<file path="src/rtl/rp_adder_pkg.sv">
// rp_adder_pkg: rp_inc command encodings shared by the control unit and the RP update unit.
package rp_adder_pkg;
    localparam logic [1:0] RP_HOLD = 2'b00;
    localparam logic [1:0] RP_INC  = 2'b01;
    localparam logic [1:0] RP_DEC  = 2'b10;
    localparam logic [1:0] RP_RSVD = 2'b11;
endpackage

</file>
<file path="src/rtl/rp_reg.sv">
// rp_reg: WIDTH-bit register with load enable and async active-low reset to RESET_VALUE.
module rp_reg #(
    parameter int               WIDTH       = 16,
    parameter logic [WIDTH-1:0] RESET_VALUE = '0
) (
    input  logic             clk,
    input  logic             rst_n,
    input  logic             en,
    input  logic [WIDTH-1:0] d,
    output logic [WIDTH-1:0] q
);
    always_ff @(posedge clk or negedge rst_n)
        if (!rst_n) q <= RESET_VALUE;
        else if (en) q <= d;
endmodule

</file>
<file path="src/rtl/rp_adder.sv">
// rp_adder: return-stack pointer register stepped +1/-1/hold per cycle by rp_inc.
module rp_adder
    import rp_adder_pkg::*;
#(
    parameter int               WIDTH       = 16,
    parameter logic [WIDTH-1:0] RESET_VALUE = '0
) (
    input  logic             CLK,
    input  logic             reset,
    input  logic [1:0]       rp_inc,
    output logic [WIDTH-1:0] rp
);
    logic             en;
    logic [WIDTH-1:0] nxt;
    // Hold and the reserved code both leave the register disabled; wrap is natural modulo arithmetic.
    always_comb begin
        en  = (rp_inc == RP_INC) || (rp_inc == RP_DEC);
        nxt = (rp_inc == RP_INC) ? rp + WIDTH'(1) : rp - WIDTH'(1);
    end
    rp_reg #(.WIDTH(WIDTH), .RESET_VALUE(RESET_VALUE)) u_reg (
        .clk(CLK), .rst_n(reset), .en(en), .d(nxt), .q(rp)
    );
endmodule

</file>
<file path="config.mk">
export PLATFORM = ihp-sg13g2
export DESIGN_NAME = rp_adder
export DESIGN_NICKNAME = d
export VERILOG_FILES = /design/src/rtl/rp_adder_pkg.sv /design/src/rtl/rp_reg.sv /design/src/rtl/rp_adder.sv
export SDC_FILE = /design/constraint.sdc
export NUM_CORES = 1
export LEC_CHECK = 0
export ABC_CLOCK_PERIOD_IN_PS = 1200
export BUFFER_PORTS_ARGS = -buffer_cell sg13g2_buf_2
export CAP_MARGIN = 20
export CORE_MARGIN = 17
export CORE_UTILIZATION = 35
export DETAILED_ROUTE_END_ITERATION = 8
export HOLD_SLACK_MARGIN = 0.02
export PLACE_DENSITY_LB_ADDON = 0.2
export RECOVER_POWER = 100
export SLEW_MARGIN = 20
export SYNTH_ARGS = -nofsm -noshare
export SYNTH_HDL_FRONTEND = slang
export SYNTH_SLANG_ARGS = --single-unit
</file>
<file path="constraint.sdc">
create_clock -name CLK -period 1.2 [get_ports CLK]
set_input_delay 0.24 -clock CLK [delete_from_list [all_inputs] [get_ports CLK]]
set_output_delay 0.24 -clock CLK [all_outputs]
set_load 0.05 [all_outputs]
</file>
* Word level (Yosys, flattened, before mapping)
Index checks and enable logic that the tools add are counted.
** Storage, ports and cells
- Register bits :: 16
- Input port bits :: 4
- Output and inout port bits :: 16
- Logic and storage cells :: 7
** Operators by class
- $add $sub $neg :: 2
- Equal/unequal tests :: 2
- Multiplexer cells :: 1
- Reductions and logical operators :: 1
** Operator list (number)
- adder 16 x 1 -> 16 bit, second input constant :: 1
- 2-to-1 mux 16 bit :: 1
- subtractor 16 x 1 -> 16 bit, second input constant :: 1
- equality test 2 x 1 -> 1 bit, second input constant :: 1
- equality test 2 bit, second input constant :: 1
- logical OR 1 bit :: 1

* Longest topological paths before layout
Gate-level depths: netlist of the first run.
- Word-level depth :: 2
- Depth in mapped cells :: 6
- Gate-level depth less buffers :: 5

* Hierarchy
Synthesis of the first run repeated with hierarchy kept, for this count alone.
** Unflattened totals
- Cells, all modules :: 99
- Area, all modules :: 1932.3 sq um
** Modules (own cells, without submodules)
- rp_reg :: times used 1, cells each 34, area each 1175.7 sq um, seq. area each 783.8 sq um
- rp_adder :: times used 1, cells each 65, area each 756.5 sq um, seq. area each 0.0 sq um

* Least setup slack after synthesis of the first run
OpenSTA, ideal clock, no wires.
- Path kind :: register to register
- Start point :: reg u_reg.q[2]
- End point :: reg u_reg.q[15]
- Setup time :: 0.129 ns
- Arrival :: 1.119 ns
- Data required time :: 1.071 ns
- Path slack :: -0.049 ns
- Cell stages (with the launch flop) :: 7
- Buffers on the path :: 1
- Clock period less this slack :: 1.249 ns
- Path through :: dfrbpq_1 -> nor4_2 -> and4_1 -> buf_8 -> nand4_1 -> mux2_1 -> xnor2_1
** On the way
- Longest elaborated chain between the ends :: 2
- Elaborated cells on any way between the ends :: 3
- Those cells by class :: 2 x add/sub; 1 x mux
** Ends and longest elaborated chain
- start, declared :: RTL line rp_reg.sv:10 : output logic [WIDTH-1:0] q
- start signal, assigned :: RTL line rp_reg.sv:13 : if (!rst_n) q <= RESET_VALUE;
- start signal, assigned :: RTL line rp_reg.sv:14 : else if (en) q <= d;
- subtractor 16 x 1 -> 16 bit / adder 16 x 1 -> 16 bit (equally long branches) :: RTL line rp_adder.sv:18 : nxt = (rp_inc == RP_INC) ? rp + WIDTH'(1) : rp - WIDTH'(1);
- 2-to-1 mux 16 bit (*) :: RTL line rp_adder.sv:18
Every way passes the cells marked *; elsewhere a longest branch is shown, timed or not.
A chain may end at the register's enable or synchronous reset.

* Final worst setup path of the first run
Ends and elaborated chain as after synthesis.

==> results.md, run 1 <==
- Commonest cells in the netlist: sg13g2_dfrbpq_1, sg13g2_xnor2_1, sg13g2_nor2_1
- CTS Root Buffer Type: sg13g2_buf_2
- Cell taking the most area after synthesis: sg13g2_dfrbpq_1
- Synth Instances: 87
- GRT Residual Overflow: 0
- Register with the highest flop count: u_reg.q
- First-pass GRT wire length: 4147 um
- Layout Skew: 0.005599 ns
- Critical path, cell by cell: nor4_2 -> and4_1 -> nand4_1 -> mux2_1 -> xnor2_1
- X dimension of the die: 100.7 um
- Share of Yosys cell area claimed by the top area cell type: 50.29%
- Number of pins exceeding their max-slew limit in the final report: 0
- Shortest period the worst path allows: 1.100 ns
- Layout Cell Area excl Fill: 1822 sq um
- Worst-path fanout max: 5
- Leading registers by flop count: u_reg.q x16
- Startpoint of the most critical register-to-register path: u_reg.q[2]
- Fraction of layout instances using a drive strength above 1: 14.88%
- Worst reg-to-reg setup slack: 0.10 ns
- Standard cell with the maximum stage delay on the critical path: sg13g2_dfrbpq_2
- Flip-flop count of the largest register, all copies and words added: 16
- Metal4 track demand over resource: 0%
- Cell area after synthesis: 1559 sq um
- Total routing resource utilization after global routing: 4.041%
- Required arrival time at the worst endpoint: 1.28 ns
- Dominant cells by area after synthesis: sg13g2_dfrbpq_1, sg13g2_xnor2_1, sg13g2_nor2_1, sg13g2_xor2_1, sg13g2_nor3_1
- Mean cell area of the mapped netlist: 17.91 sq um
- Die Outline Area: 10150 sq um
- Count of input and output buffers: 19
- Metal2 routing resource usage after global routing: 9.616%
- DRC violation count after routing: 0
- Worst setup path class: flop to flop
- # nets final: 124
- Proportion of synthesized chip area in sequential cells: 50.29%
- Critical Path End Type: flop
- Setup Total Neg Slack: 0 ns
- Cell variety after synth: 22
- Path type of the worst min-delay path: input pin to asynchronous set/reset pin
- Number of synthesized register bits: 16
- Max-fanout violation count: 0
- Wire per inst: 20.69 um
- Max-cap viol count: 0
- Timing-limited maximum frequency: 909.2 MHz
- Slew at the pin with the worst max-slew slack: 0.2285 ns
- Drt first pass iters: 4
- Post-CTS Setup Inserts: 0
- DP Cell Count: 113
- Total placed instance area: 1778 sq um
- Layer carrying the most global-route usage: Metal2
- Global-route track usage on Metal3: 6.869%
- Drt initial violations: 53
- Worst path arrival time: 1.18 ns
- Worst-case vdd ir drop: 6851 uV
- Detailed placer's ending HPWL: 2048 um
- Critical R2R Capture: u_reg.q[15]
- Startpoint of the worst setup timing path: u_reg.q[2]
- Most common cell in the netlist: sg13g2_dfrbpq_1
- Initial core utilization: 36.62%
- Level count of the clock H-tree: 2
- Setup violations, final: 0
- Antenna-violating nets left: 0
- CTS Sinks: 16
- Cell class contributing the biggest share of worst-path delay: simple AND/OR/NAND/NOR gates
- I/O pin cnt: 20
- Remaining max-slew budget at the tightest pin: 90.89%
- Chip height: 100.7 um
- Number of failing hold endpoints at the final stage: 0
- Count of non-filler cells in the finished layout: 121
- Routability congestion estimate from global placement: 0.4586
- Syn-to-layout area delta: 16.88%
- Clock-pin slew of the registers on the worst-case setup and hold paths: 0.05 ns
- RSZ-0062 raised after global routing: no
- Static leakage: 160.0 nW
- Worst skew pair latency: 0.19 ns
- Run status: complete, no violations
- Area of the core: 4257 sq um
- Cell depth of the worst flop-to-flop path: 5
- Vias per Instance: 5.620
- Bufs and invs on worst path: 0
- Yosys Warn Count: 1
- Vias in the first global route: 721
- Kind of start point of the critical path: flop
- Row count: 17
- Antenna violations before repair: 0
- Antenna Diode Count: 0
- Main synth FF type: sg13g2_dfrbpq_1
- Power density over cell area: 1248 nW/um^2
- Number of CTS-inserted buffers: 5
- Final period util: 91.66%
- TritonCTS clock tree: done
- Clock Tree Buf Depth: 2
- Largest stage delay on the critical path: 0.22 ns
- Total number of vias: 680
- Routed wire length: 2504 um
- Inserted tap cell count: 0
- Largest net degree at the start of global routing: 9
- Number of nets produced by synthesis: 91
-- worst reg2reg max path, stage by stage, from the launching register on --
cell and delay, ns:
sg13g2_dfrbpq_2 0.22, sg13g2_nor4_2 0.17, sg13g2_and4_1 0.22, sg13g2_nand4_1 0.15, sg13g2_mux2_1 0.15, sg13g2_xnor2_1 0.09
-- report_power, final --
part	switching (mW)	total [mW]	internal (mW)
Clock	0.124	0.234	0.110
Sequential	0.175	1.23	1.05
Combinational	0.565	0.815	0.250
Total	0.864	2.27	1.41
-- logic make-up (layout without fill, tap and decap cells) --
kind of cell,after synthesis,in the layout,share of synthesized area (%)
compound gates,6,6,3.721
xor+xnor,17,17,15.83
mux,4,4,4.890
buf+inv,7,41,3.609
simple gates,37,37,21.65
flops,16,16,50.29
-- repair_timing --
item / CTS / global route
hold buffers: 0 / 0
resized for setup: 0 / 1
endpoints found under the setup margin: 0 / 1
-- through the flow --
| step | util [%] | power, mW | setup slack (ns) | hold slack [ns] |
|---|---|---|---|---|
| after floorplan | - | 1.831 | 0.03116 | 0.3370 |
| after global placement | 41.77 | 2.102 | 0.04647 | 0.2739 |
| after detailed placement | 41.77 | 2.115 | 0.02659 | 0.2863 |
| after CTS | 43.35 | 2.347 | 0.09678 | 0.2161 |
| after global routing | 42.80 | 2.397 | 0.009839 | 0.2242 |
| final | 42.80 | 2.274 | 0.1001 | 0.2438 |
-- area by class of cell --
class / instances / area, sq um
multi-input cells: 64 / 725.8
repair buffers: 27 / 199.6
inverters: 6 / 32.66
flip-flops and latches: 16 / 796.5
clock buffers: 8 / 67.13
fillers: 267 / 2435
-- per-layer routing --
| metal | part of all wire [%] | wire, um |
|---|---|---|
| Metal2 | 50 | 1255 |
| Metal3 | 47 | 1186 |
| Metal4 | 2.5 | 62 |
| Metal5 | 0 | 0 |
-- worst max-delay path by stage --
stage	to	cells past startpoint
6_report	u_reg.q[15]	5
5_1_grt	u_reg.q[15]	5
3_3_place_gp	u_reg.q[10]	6
4_1_cts	u_reg.q[15]	5
2_1_floorplan	u_reg.q[15]	6
3_5_place_dp	u_reg.q[10]	6
-- placed cells by master, fill, tap and decap left out --
master	synthesis	routed
sg13g2_and4_1	1	1
sg13g2_nand2_1	6	6
sg13g2_a21oi_1	2	2
sg13g2_nor3_2	0	1
sg13g2_nand3b_1	1	1
sg13g2_nor3_1	6	5
sg13g2_a22oi_1	2	2
sg13g2_buf_1	0	28
sg13g2_nand4_1	3	3
sg13g2_mux2_2	2	2
sg13g2_and2_1	2	2
sg13g2_nor4_2	1	1
sg13g2_xnor2_1	13	13
sg13g2_o21ai_1	2	2
sg13g2_nand3_1	3	3
sg13g2_dfrbpq_2	0	7
sg13g2_mux2_1	2	2
sg13g2_nor4_1	1	1
sg13g2_xor2_1	4	4
sg13g2_nor2b_1	3	3
sg13g2_buf_2	0	7
sg13g2_dfrbpq_1	16	9
sg13g2_inv_1	6	6
sg13g2_nand2b_1	1	1
sg13g2_nor2_1	9	9
No activity file was read; power rests on OpenSTA's default activity.
==> run 2: changes to the inputs <==
--- a/config.mk
+++ b/config.mk
@@ -5,6 +5,7 @@
 export SDC_FILE = /design/constraint.sdc
 export NUM_CORES = 1
 export LEC_CHECK = 0
+export ABC_AREA = 1
 export ABC_CLOCK_PERIOD_IN_PS = 1200
 export BUFFER_PORTS_ARGS = -buffer_cell sg13g2_buf_2
 export CAP_MARGIN = 20
==> run 2 against run 1 <==
Effect of this change: via count up 88%; clock skew barely moved; die area grew 16%; highest routed layer unchanged; the flow now finishes with violations (setup timing); global-route usage grew 1.5 points.
==> results.md, run 2 <==
- Shortest period the worst path allows: 1.727 ns
- Final core utilization: 55.40%
- Count of input and output buffers: 19
- Die Outline Area: 11720 sq um
- Startpoint of the worst setup timing path: rp_inc[0]
- Clock-pin slew of the registers on the worst-case setup and hold paths: 0.04 ns
- Synth Instances: 144
- Chip height: 108.3 um
- Timing-limited maximum frequency: 579.2 MHz
- Worst-path fanout max: 4
- CTS Sinks: 16
- Most frequent cells in the layout: sg13g2_buf_1, sg13g2_o21ai_1, sg13g2_inv_1
- Setup crit end: u_reg.q[4]
- Routability congestion estimate from global placement: 0.4691
- Commonest non-fill, non-tap cell in the layout: sg13g2_buf_1
- Drt first pass iters: 4
- Main synth FF type: sg13g2_dfrbpq_1
- Cell area after synthesis: 1931 sq um
- Number of failing hold endpoints at the final stage: 0
- Most common cell in the netlist: sg13g2_nand2_1
- Leading registers by flop count: u_reg.q x16
- Number of nets produced by synthesis: 148
- Setup violations, final: 13
- Antenna Diode Count: 0
- Vias per Instance: 5.020
- Detailed placer's ending HPWL: 3073 um
- Drt initial violations: 75
- Count of non-filler cells in the finished layout: 254
- Yosys Warn Count: 1
- Path type of the worst min-delay path: flop to flop
- Number of synthesized register bits: 16
- Cell depth of the worst flop-to-flop path: 21
- Critical R2R Capture: u_reg.q[4]
- Remaining max-slew budget at the tightest pin: 89.55%
- Critical path, cell by cell: buf_16 -> inv_8 -> nor2_2 -> buf_2 -> nor2_2 -> a21oi_2 -> nand2_2 -> nand3_1 -> nand2_2 -> buf_1 -> buf_1 -> buf_1 -> buf_1 -> buf_1 -> buf_1 -> buf_1 -> buf_1 -> buf_1 -> buf_1 -> buf_1 -> buf_2 -> a21oi_2 -> o21ai_1 -> o21ai_1
- DP Cell Count: 217
- Flip-flop count of the largest register, all copies and words added: 16
- Proportion of synthesized chip area in sequential cells: 40.60%
- Largest net degree at the start of global routing: 9
- I/O pin cnt: 20
- Worst setup path class: input pin to flop
- Cell taking the most area after synthesis: sg13g2_dfrbpq_1
- Worst skew pair latency: 0.19 ns
- Clock Tree Buf Depth: 2
- Wire per inst: 17.91 um
- Share of Yosys cell area claimed by the top area cell type: 40.60%
- Max-cap viol count: 0
- Power density over cell area: 1245 nW/um^2
- Violated checks: setup timing
- Dominant cells by area after synthesis: sg13g2_dfrbpq_1, sg13g2_xnor2_1, sg13g2_o21ai_1, sg13g2_nand2_1, sg13g2_nand3_1
- Run status: finished with violations
- Bufs and invs on worst path: 15
- Worst Setup Slack post-DPL: -0.6613 ns
- Total routing resource utilization after global routing: 5.518%
- Startpoint of the most critical register-to-register path: u_reg.q[1]
- Total placed instance area: 2544 sq um
- Antenna-violating nets left: 0
- Most used cell, CP: sg13g2_buf_1
- Level count of the clock H-tree: 2
- GRT Residual Overflow: 0
- Fin Hold WS: 0.2761 ns
- Post-layout power: 3.662 mW
- Cell class contributing the biggest share of worst-path delay: buffers and inverters
- Max-fanout violation count: 0
- Layout Skew: 0.005787 ns
- Worst reg-to-reg setup slack: -0.51 ns
- Standard cell with the maximum stage delay on the critical path: sg13g2_buf_2
- Syn-to-layout area delta: 52.35%
- Number of CTS-inserted buffers: 5
- Mean cell area of the mapped netlist: 13.41 sq um
- First-pass GRT wire length: 7264 um
- CTS Root Buffer Type: sg13g2_buf_4
- Kind of start point of the critical path: input pin
- Inserted tap cell count: 0
- Row count: 19
- Setup Total Neg Slack: -4.501 ns
- Initial core utilization: 36.36%
- Vias in the first global route: 1242
- Number of pins exceeding their max-slew limit in the final report: 0
- Worst-case vdd ir drop: 11500 uV
- Register with the highest flop count: u_reg.q
- Worst setup margin: -0.5266 ns
- Worst path arrival time: 1.79 ns
- DRC violation count after routing: 0
- TritonCTS clock tree: done
- X dimension of the die: 108.3 um
- Required arrival time at the worst endpoint: 1.26 ns
- Layout Cell Area excl Fill: 2941 sq um
- Total number of cells along the worst setup path: 24
- Commonest cells in the netlist: sg13g2_nand2_1, sg13g2_inv_1, sg13g2_o21ai_1, sg13g2_dfrbpq_1, sg13g2_nand3_1
- Total number of vias: 1275
- Fraction of layout instances using a drive strength above 1: 20.08%
- Routed wire length: 4548 um
- Critical Path End Type: flop
- # nets final: 257
- Slew at the pin with the worst max-slew slack: 0.2621 ns
- Largest stage delay on the critical path: 0.12 ns
- Final period util: 143.9%
- Static leakage: 165.0 nW
- Antenna violations before repair: 0
- Cell variety after synth: 18
- RSZ-0062 raised after global routing: yes
- Area of the core: 5309 sq um
run 2: cell count changes in the layout (fill, tap and decap cells not counted), sizes merged, moves of 3 or more:
cell   previous run  this run
a21oi             2         7
buf              35       113
inv               6        23
mux2              4         0
nand2             6        32
nand3             3        16
nand4             3         0
nor2              9         6
nor3              6         0
o21ai             2        19
xor2              4         1
run 2: how the worst min path moves through the flow:
| stage | from | endpoint | depth (start not counted) |
|---|---|---|---|
| after floorplan | reset | u_reg.q[10] | 0 |
| after global placement | u_reg.q[15] | u_reg.q[15] | 1 |
| after detailed placement | u_reg.q[15] | u_reg.q[15] | 1 |
| after CTS | u_reg.q[15] | u_reg.q[15] | 1 |
| after global routing | u_reg.q[15] | u_reg.q[15] | 1 |
| final | u_reg.q[15] | u_reg.q[15] | 1 |
run 2: layout make-up:
class / count / area, sq um
multi-input cells: 102 / 1038
inverters: 23 / 152.4
clock buffers: 8 / 94.35
fillers: 311 / 2368
flip-flops and latches: 16 / 789.3
repair buffers: 105 / 867.3
run 2: timing repair:
action	CTS	global route
endpoints found under the setup margin	10	13
hold buffers	0	0
setup buffers	24	15
gates resized for setup	15	10
pin swaps	8	8
run 2: cells by family after synthesis:
family | synth area share [%]
xor+xnor | 11.28
simple gates | 27.54
compound gates | 12.22
flops | 40.60
buf+inv | 8.365
run 2: power by group:
group	total, mW	switching (mW)	internal [mW]
sequential	1.22	0.116	1.11
clock	0.330	0.149	0.181
combinational	2.11	1.28	0.829
run 2: worst register-to-register path, stage by stage, from the launching register on:
cell             delay (ns)
sg13g2_dfrbpq_2        0.20
sg13g2_inv_4           0.03
sg13g2_nand3_1         0.11
sg13g2_a21oi_2         0.11
sg13g2_nand2_2         0.06
sg13g2_nand3_1         0.06
sg13g2_nand2_2         0.06
sg13g2_buf_1           0.07
sg13g2_buf_1           0.06
sg13g2_buf_1           0.06
sg13g2_buf_1           0.06
sg13g2_buf_1           0.06
sg13g2_buf_1           0.07
sg13g2_buf_1           0.07
sg13g2_buf_1           0.06
sg13g2_buf_1           0.06
sg13g2_buf_1           0.07
sg13g2_buf_1           0.06
sg13g2_buf_2           0.08
sg13g2_a21oi_2         0.07
sg13g2_o21ai_1         0.06
sg13g2_o21ai_1         0.04
run 2: metal layers:
layer | track usage, % | vias up | routed length, um
Metal5 | 0 | - | 0
Metal4 | 0 | 0 | 102
Metal1 | - | 691 | -
Metal2 | 14.84 | 551 | 2664
Metal3 | 8.149 | 33 | 1782
==> run 3: changes to the inputs <==
--- a/config.mk
+++ b/config.mk
@@ -12,10 +12,12 @@
 export CORE_MARGIN = 17
 export CORE_UTILIZATION = 35
 export DETAILED_ROUTE_END_ITERATION = 8
+export GPL_ROUTABILITY_DRIVEN = 0
 export HOLD_SLACK_MARGIN = 0.02
 export PLACE_DENSITY_LB_ADDON = 0.2
 export RECOVER_POWER = 100
 export SLEW_MARGIN = 20
 export SYNTH_ARGS = -nofsm -noshare
 export SYNTH_HDL_FRONTEND = slang
+export SYNTH_HIERARCHICAL = 1
 export SYNTH_SLANG_ARGS = --single-unit
==> run 3 against run 2 <==
Effect of this change: the flow still finishes with violations (setup timing); synthesized cell count rose by 12%; first-iteration DRC count grew 20%; sequential share of layout area is 3.3 points lower; flip-flop and latch count is the same; non-clock buffer count rose by 9; critical path depth down 1; die area is 12% higher; cell count rose by 9.4%; global-route usage increased by 0.36 points; fmax shrank 2.9%; critical path type unchanged; critical endpoint is now u_reg/q[13]; largest power group unchanged.
==> results.md, run 3 <==
- Layout Skew: 0.007155 ns
- Metal3 WL post-DR: 1942 um
- Share of Yosys cell area claimed by the top area cell type: 34.39%
- Synth Instances: 161
- Dominant cells by area after synthesis: sg13g2_dfrbpq_1, sg13g2_nand2_1, sg13g2_nand2_2, sg13g2_xnor2_1, sg13g2_xor2_1
- TritonCTS clock tree: done
- Die Outline Area: 13150 sq um
- Max-cap viol count: 0
- I/O pin cnt: 20
- Cell taking the most area after synthesis: sg13g2_dfrbpq_1
- Count of non-filler cells in the finished layout: 278
- Max-fanout violation count: 0
- Detailed placer's ending HPWL: 3232 um
- Slew at the pin with the worst max-slew slack: 0.2805 ns
- Inserted tap cell count: 0
- Count of input and output buffers: 19
- Antenna violations before repair: 0
- Number of synthesized register bits: 16
- Timing-limited maximum frequency: 562.6 MHz
- Worst setup path class: input pin to flop
- Most frequent cells in the layout: sg13g2_buf_1, sg13g2_nand2_2, sg13g2_nand2_1, sg13g2_buf_2, sg13g2_dfrbpq_1
- Total routing resource utilization after global routing: 5.878%
- CTS Sinks: 16
- Kind of start point of the critical path: input pin
- Xor-xnor portion of the synthesized cell area: 14.01%
- Length of routed wiring on Metal2: 2984 um
- Commonest cells in the netlist: sg13g2_nand2_1, sg13g2_nand2_2, sg13g2_dfrbpq_1, sg13g2_xnor2_1, sg13g2_xor2_1
- Drt initial violations: 90
- Register with the highest flop count: u_reg/q
- # nets final: 281
- Power density over cell area: 1286 nW/um^2
- Antenna Diode Count: 0
- Static leakage: 191.2 nW
- Flip-flop count of the largest register, all copies and words added: 16
- Worst setup margin: -0.5775 ns
- Final period util: 148.1%
- Count of hold-fix buffers inserted at cts: 0
- Largest family of logic cells by synthesized area: simple AND/OR/NAND/NOR gates
- DP Cell Count: 226
- Yosys Warn Count: 4
- Number of failing hold endpoints at the final stage: 0
- Critical Path End Type: flop
- Number of pins exceeding their max-slew limit in the final report: 0
- Drt first pass iters: 4
- Post-layout power: 4.282 mW
- Row count: 20
- Proportion of synthesized chip area in sequential cells: 34.39%
- Setup Total Neg Slack: -5.299 ns
- Vias in the first global route: 1414
- Worst-path fanout max: 3
- Clock-pin slew of the registers on the worst-case setup and hold paths: 0.04 ns
- Fraction of layout instances using a drive strength above 1: 33.45%
- Wire per inst: 19.09 um
- Simple-Gate Fraction of Synth Area: 38.77%
- RSZ-0062 raised after global routing: yes
- Number of nets produced by synthesis: 165
- Violated checks: setup timing
- Remaining max-slew budget at the tightest pin: 88.81%
- Post-synthesis compound-gate area fraction: 3.822%
- First-pass GRT wire length: 8395 um
- Routed wire length: 5307 um
- Worst Setup Slack post-DPL: -0.6938 ns
- Leading registers by flop count: u_reg/q x16
- Commonest non-fill, non-tap cell in the layout: sg13g2_buf_1
- Worst path arrival time: 1.85 ns
- Syn-to-layout area delta: 46.18%
- Largest net degree at the start of global routing: 9
- Antenna-violating nets left: 0
- Path type of the worst min-delay path: input pin to asynchronous set/reset pin
- Vias per Instance: 5.101
- CTS Root Buffer Type: sg13g2_buf_4
- Number of CTS-inserted buffers: 5
- Initial core utilization: 37.60%
- Most common cell in the netlist: sg13g2_nand2_1
- Required arrival time at the worst endpoint: 1.27 ns
- Total number of vias: 1418
- GRT Residual Overflow: 0
- X dimension of the die: 114.7 um
- Clock Tree Buf Depth: 2
- Area of the core: 6060 sq um
- DRC violation count after routing: 0
- Cell variety after synth: 20
- Worst-case vdd ir drop: 6553 uV
- Metal4 wirelength from detailed routing: 373 um
- Run status: finished with violations
- Shortest period the worst path allows: 1.777 ns
- Chip height: 114.7 um
- Proportion of synthesized area in mux cells: 0%
- Mean cell area of the mapped netlist: 14.15 sq um
- Main synth FF type: sg13g2_dfrbpq_1
- Worst skew pair latency: 0.19 ns
- Level count of the clock H-tree: 2
- Cell area after synthesis: 2279 sq um
- Fill cell total of the finished layout: 362
- Setup violations, final: 13
-- run 3: report_power, final --
group	internal (mW)	switching (mW)	total (mW)
logic	1.25	1.47	2.72
clock network	0.181	0.139	0.320
registers	1.09	0.152	1.24
total	2.52	1.76	4.28
-- run 3: repair_timing --
action	in CTS	in global routing
setup buffers	47	12
setup endpoints to repair	10	13
gates resized for setup	12	23
pin swaps	14	13
-- run 3: kinds of logic (layout without fill, tap and decap cells) --
family / Yosys count / in the layout
compound gates: 9 / 9
xor+xnor: 22 / 22
buf+inv: 13 / 130
flops: 16 / 16
simple gates: 101 / 101
-- run 3: layer usage --
metal	GRT usage (%)	part of all wire (%)	up-vias
Metal5	0	0.11	-
Metal4	0.9945	7.0	2
Metal3	8.187	37	73
Metal2	15.32	56	602
Metal1	-	-	741
-- run 3: stage by stage --
stage	hold slack (ns)	area (sq um)	util, %
after global routing	0.3273	3331	54.97
after detailed placement	0.3092	2740	45.21
after global placement	0.3020	2740	45.21
after CTS	0.2638	3246	53.56
after floorplan	0.3370	2292	-
final	0.3267	3331	54.97
-- run 3: final cells by class --
cell class,count,area (sq um),share of cell area (%)
Sequential cell,16,785.6,23.58
Multi-Input combinational cell,132,1352,40.58
Inverter,8,88.91,2.669
Timing Repair Buffer,114,1011,30.34
Clock buffer,8,94.35,2.832
-- run 3: critical path, cell delays in order --
cell and delay, ns:
sg13g2_buf_16 0.05, sg13g2_inv_8 0.02, sg13g2_nor2_2 0.09, sg13g2_xnor2_1 0.11
sg13g2_buf_1 0.10, sg13g2_nand3_1 0.15, sg13g2_nand2_2 0.08, sg13g2_nand2_2 0.06
sg13g2_nand2_2 0.04, sg13g2_nand2_2 0.05, sg13g2_nand2_2 0.04, sg13g2_nand2_2 0.05
sg13g2_nand2_2 0.04, sg13g2_nand3_1 0.08, sg13g2_nand2_2 0.04, sg13g2_nand3_1 0.09
sg13g2_nand2_2 0.06, sg13g2_nand3_1 0.12, sg13g2_nand2_2 0.06, sg13g2_buf_1 0.08
sg13g2_xnor2_1 0.09, sg13g2_nand2_1 0.06, sg13g2_nand2_1 0.04
-- run 3: worst paths after layout --
path	start	to	slack [ns]	cells past startpoint
hold / removal	reset	u_reg/q[4]	0.33	1
max in group asynchronous	reset	u_reg/q[10]	0.52	2
setup reg to reg	u_reg/q[1]	u_reg/q[13]	-0.56	22
min in group CLK	u_reg/q[15]	u_reg/q[15]	0.33	2
setup / recovery	rp_inc[0]	u_reg/q[13]	-0.58	23
hold reg to reg	u_reg/q[15]	u_reg/q[15]	0.33	2
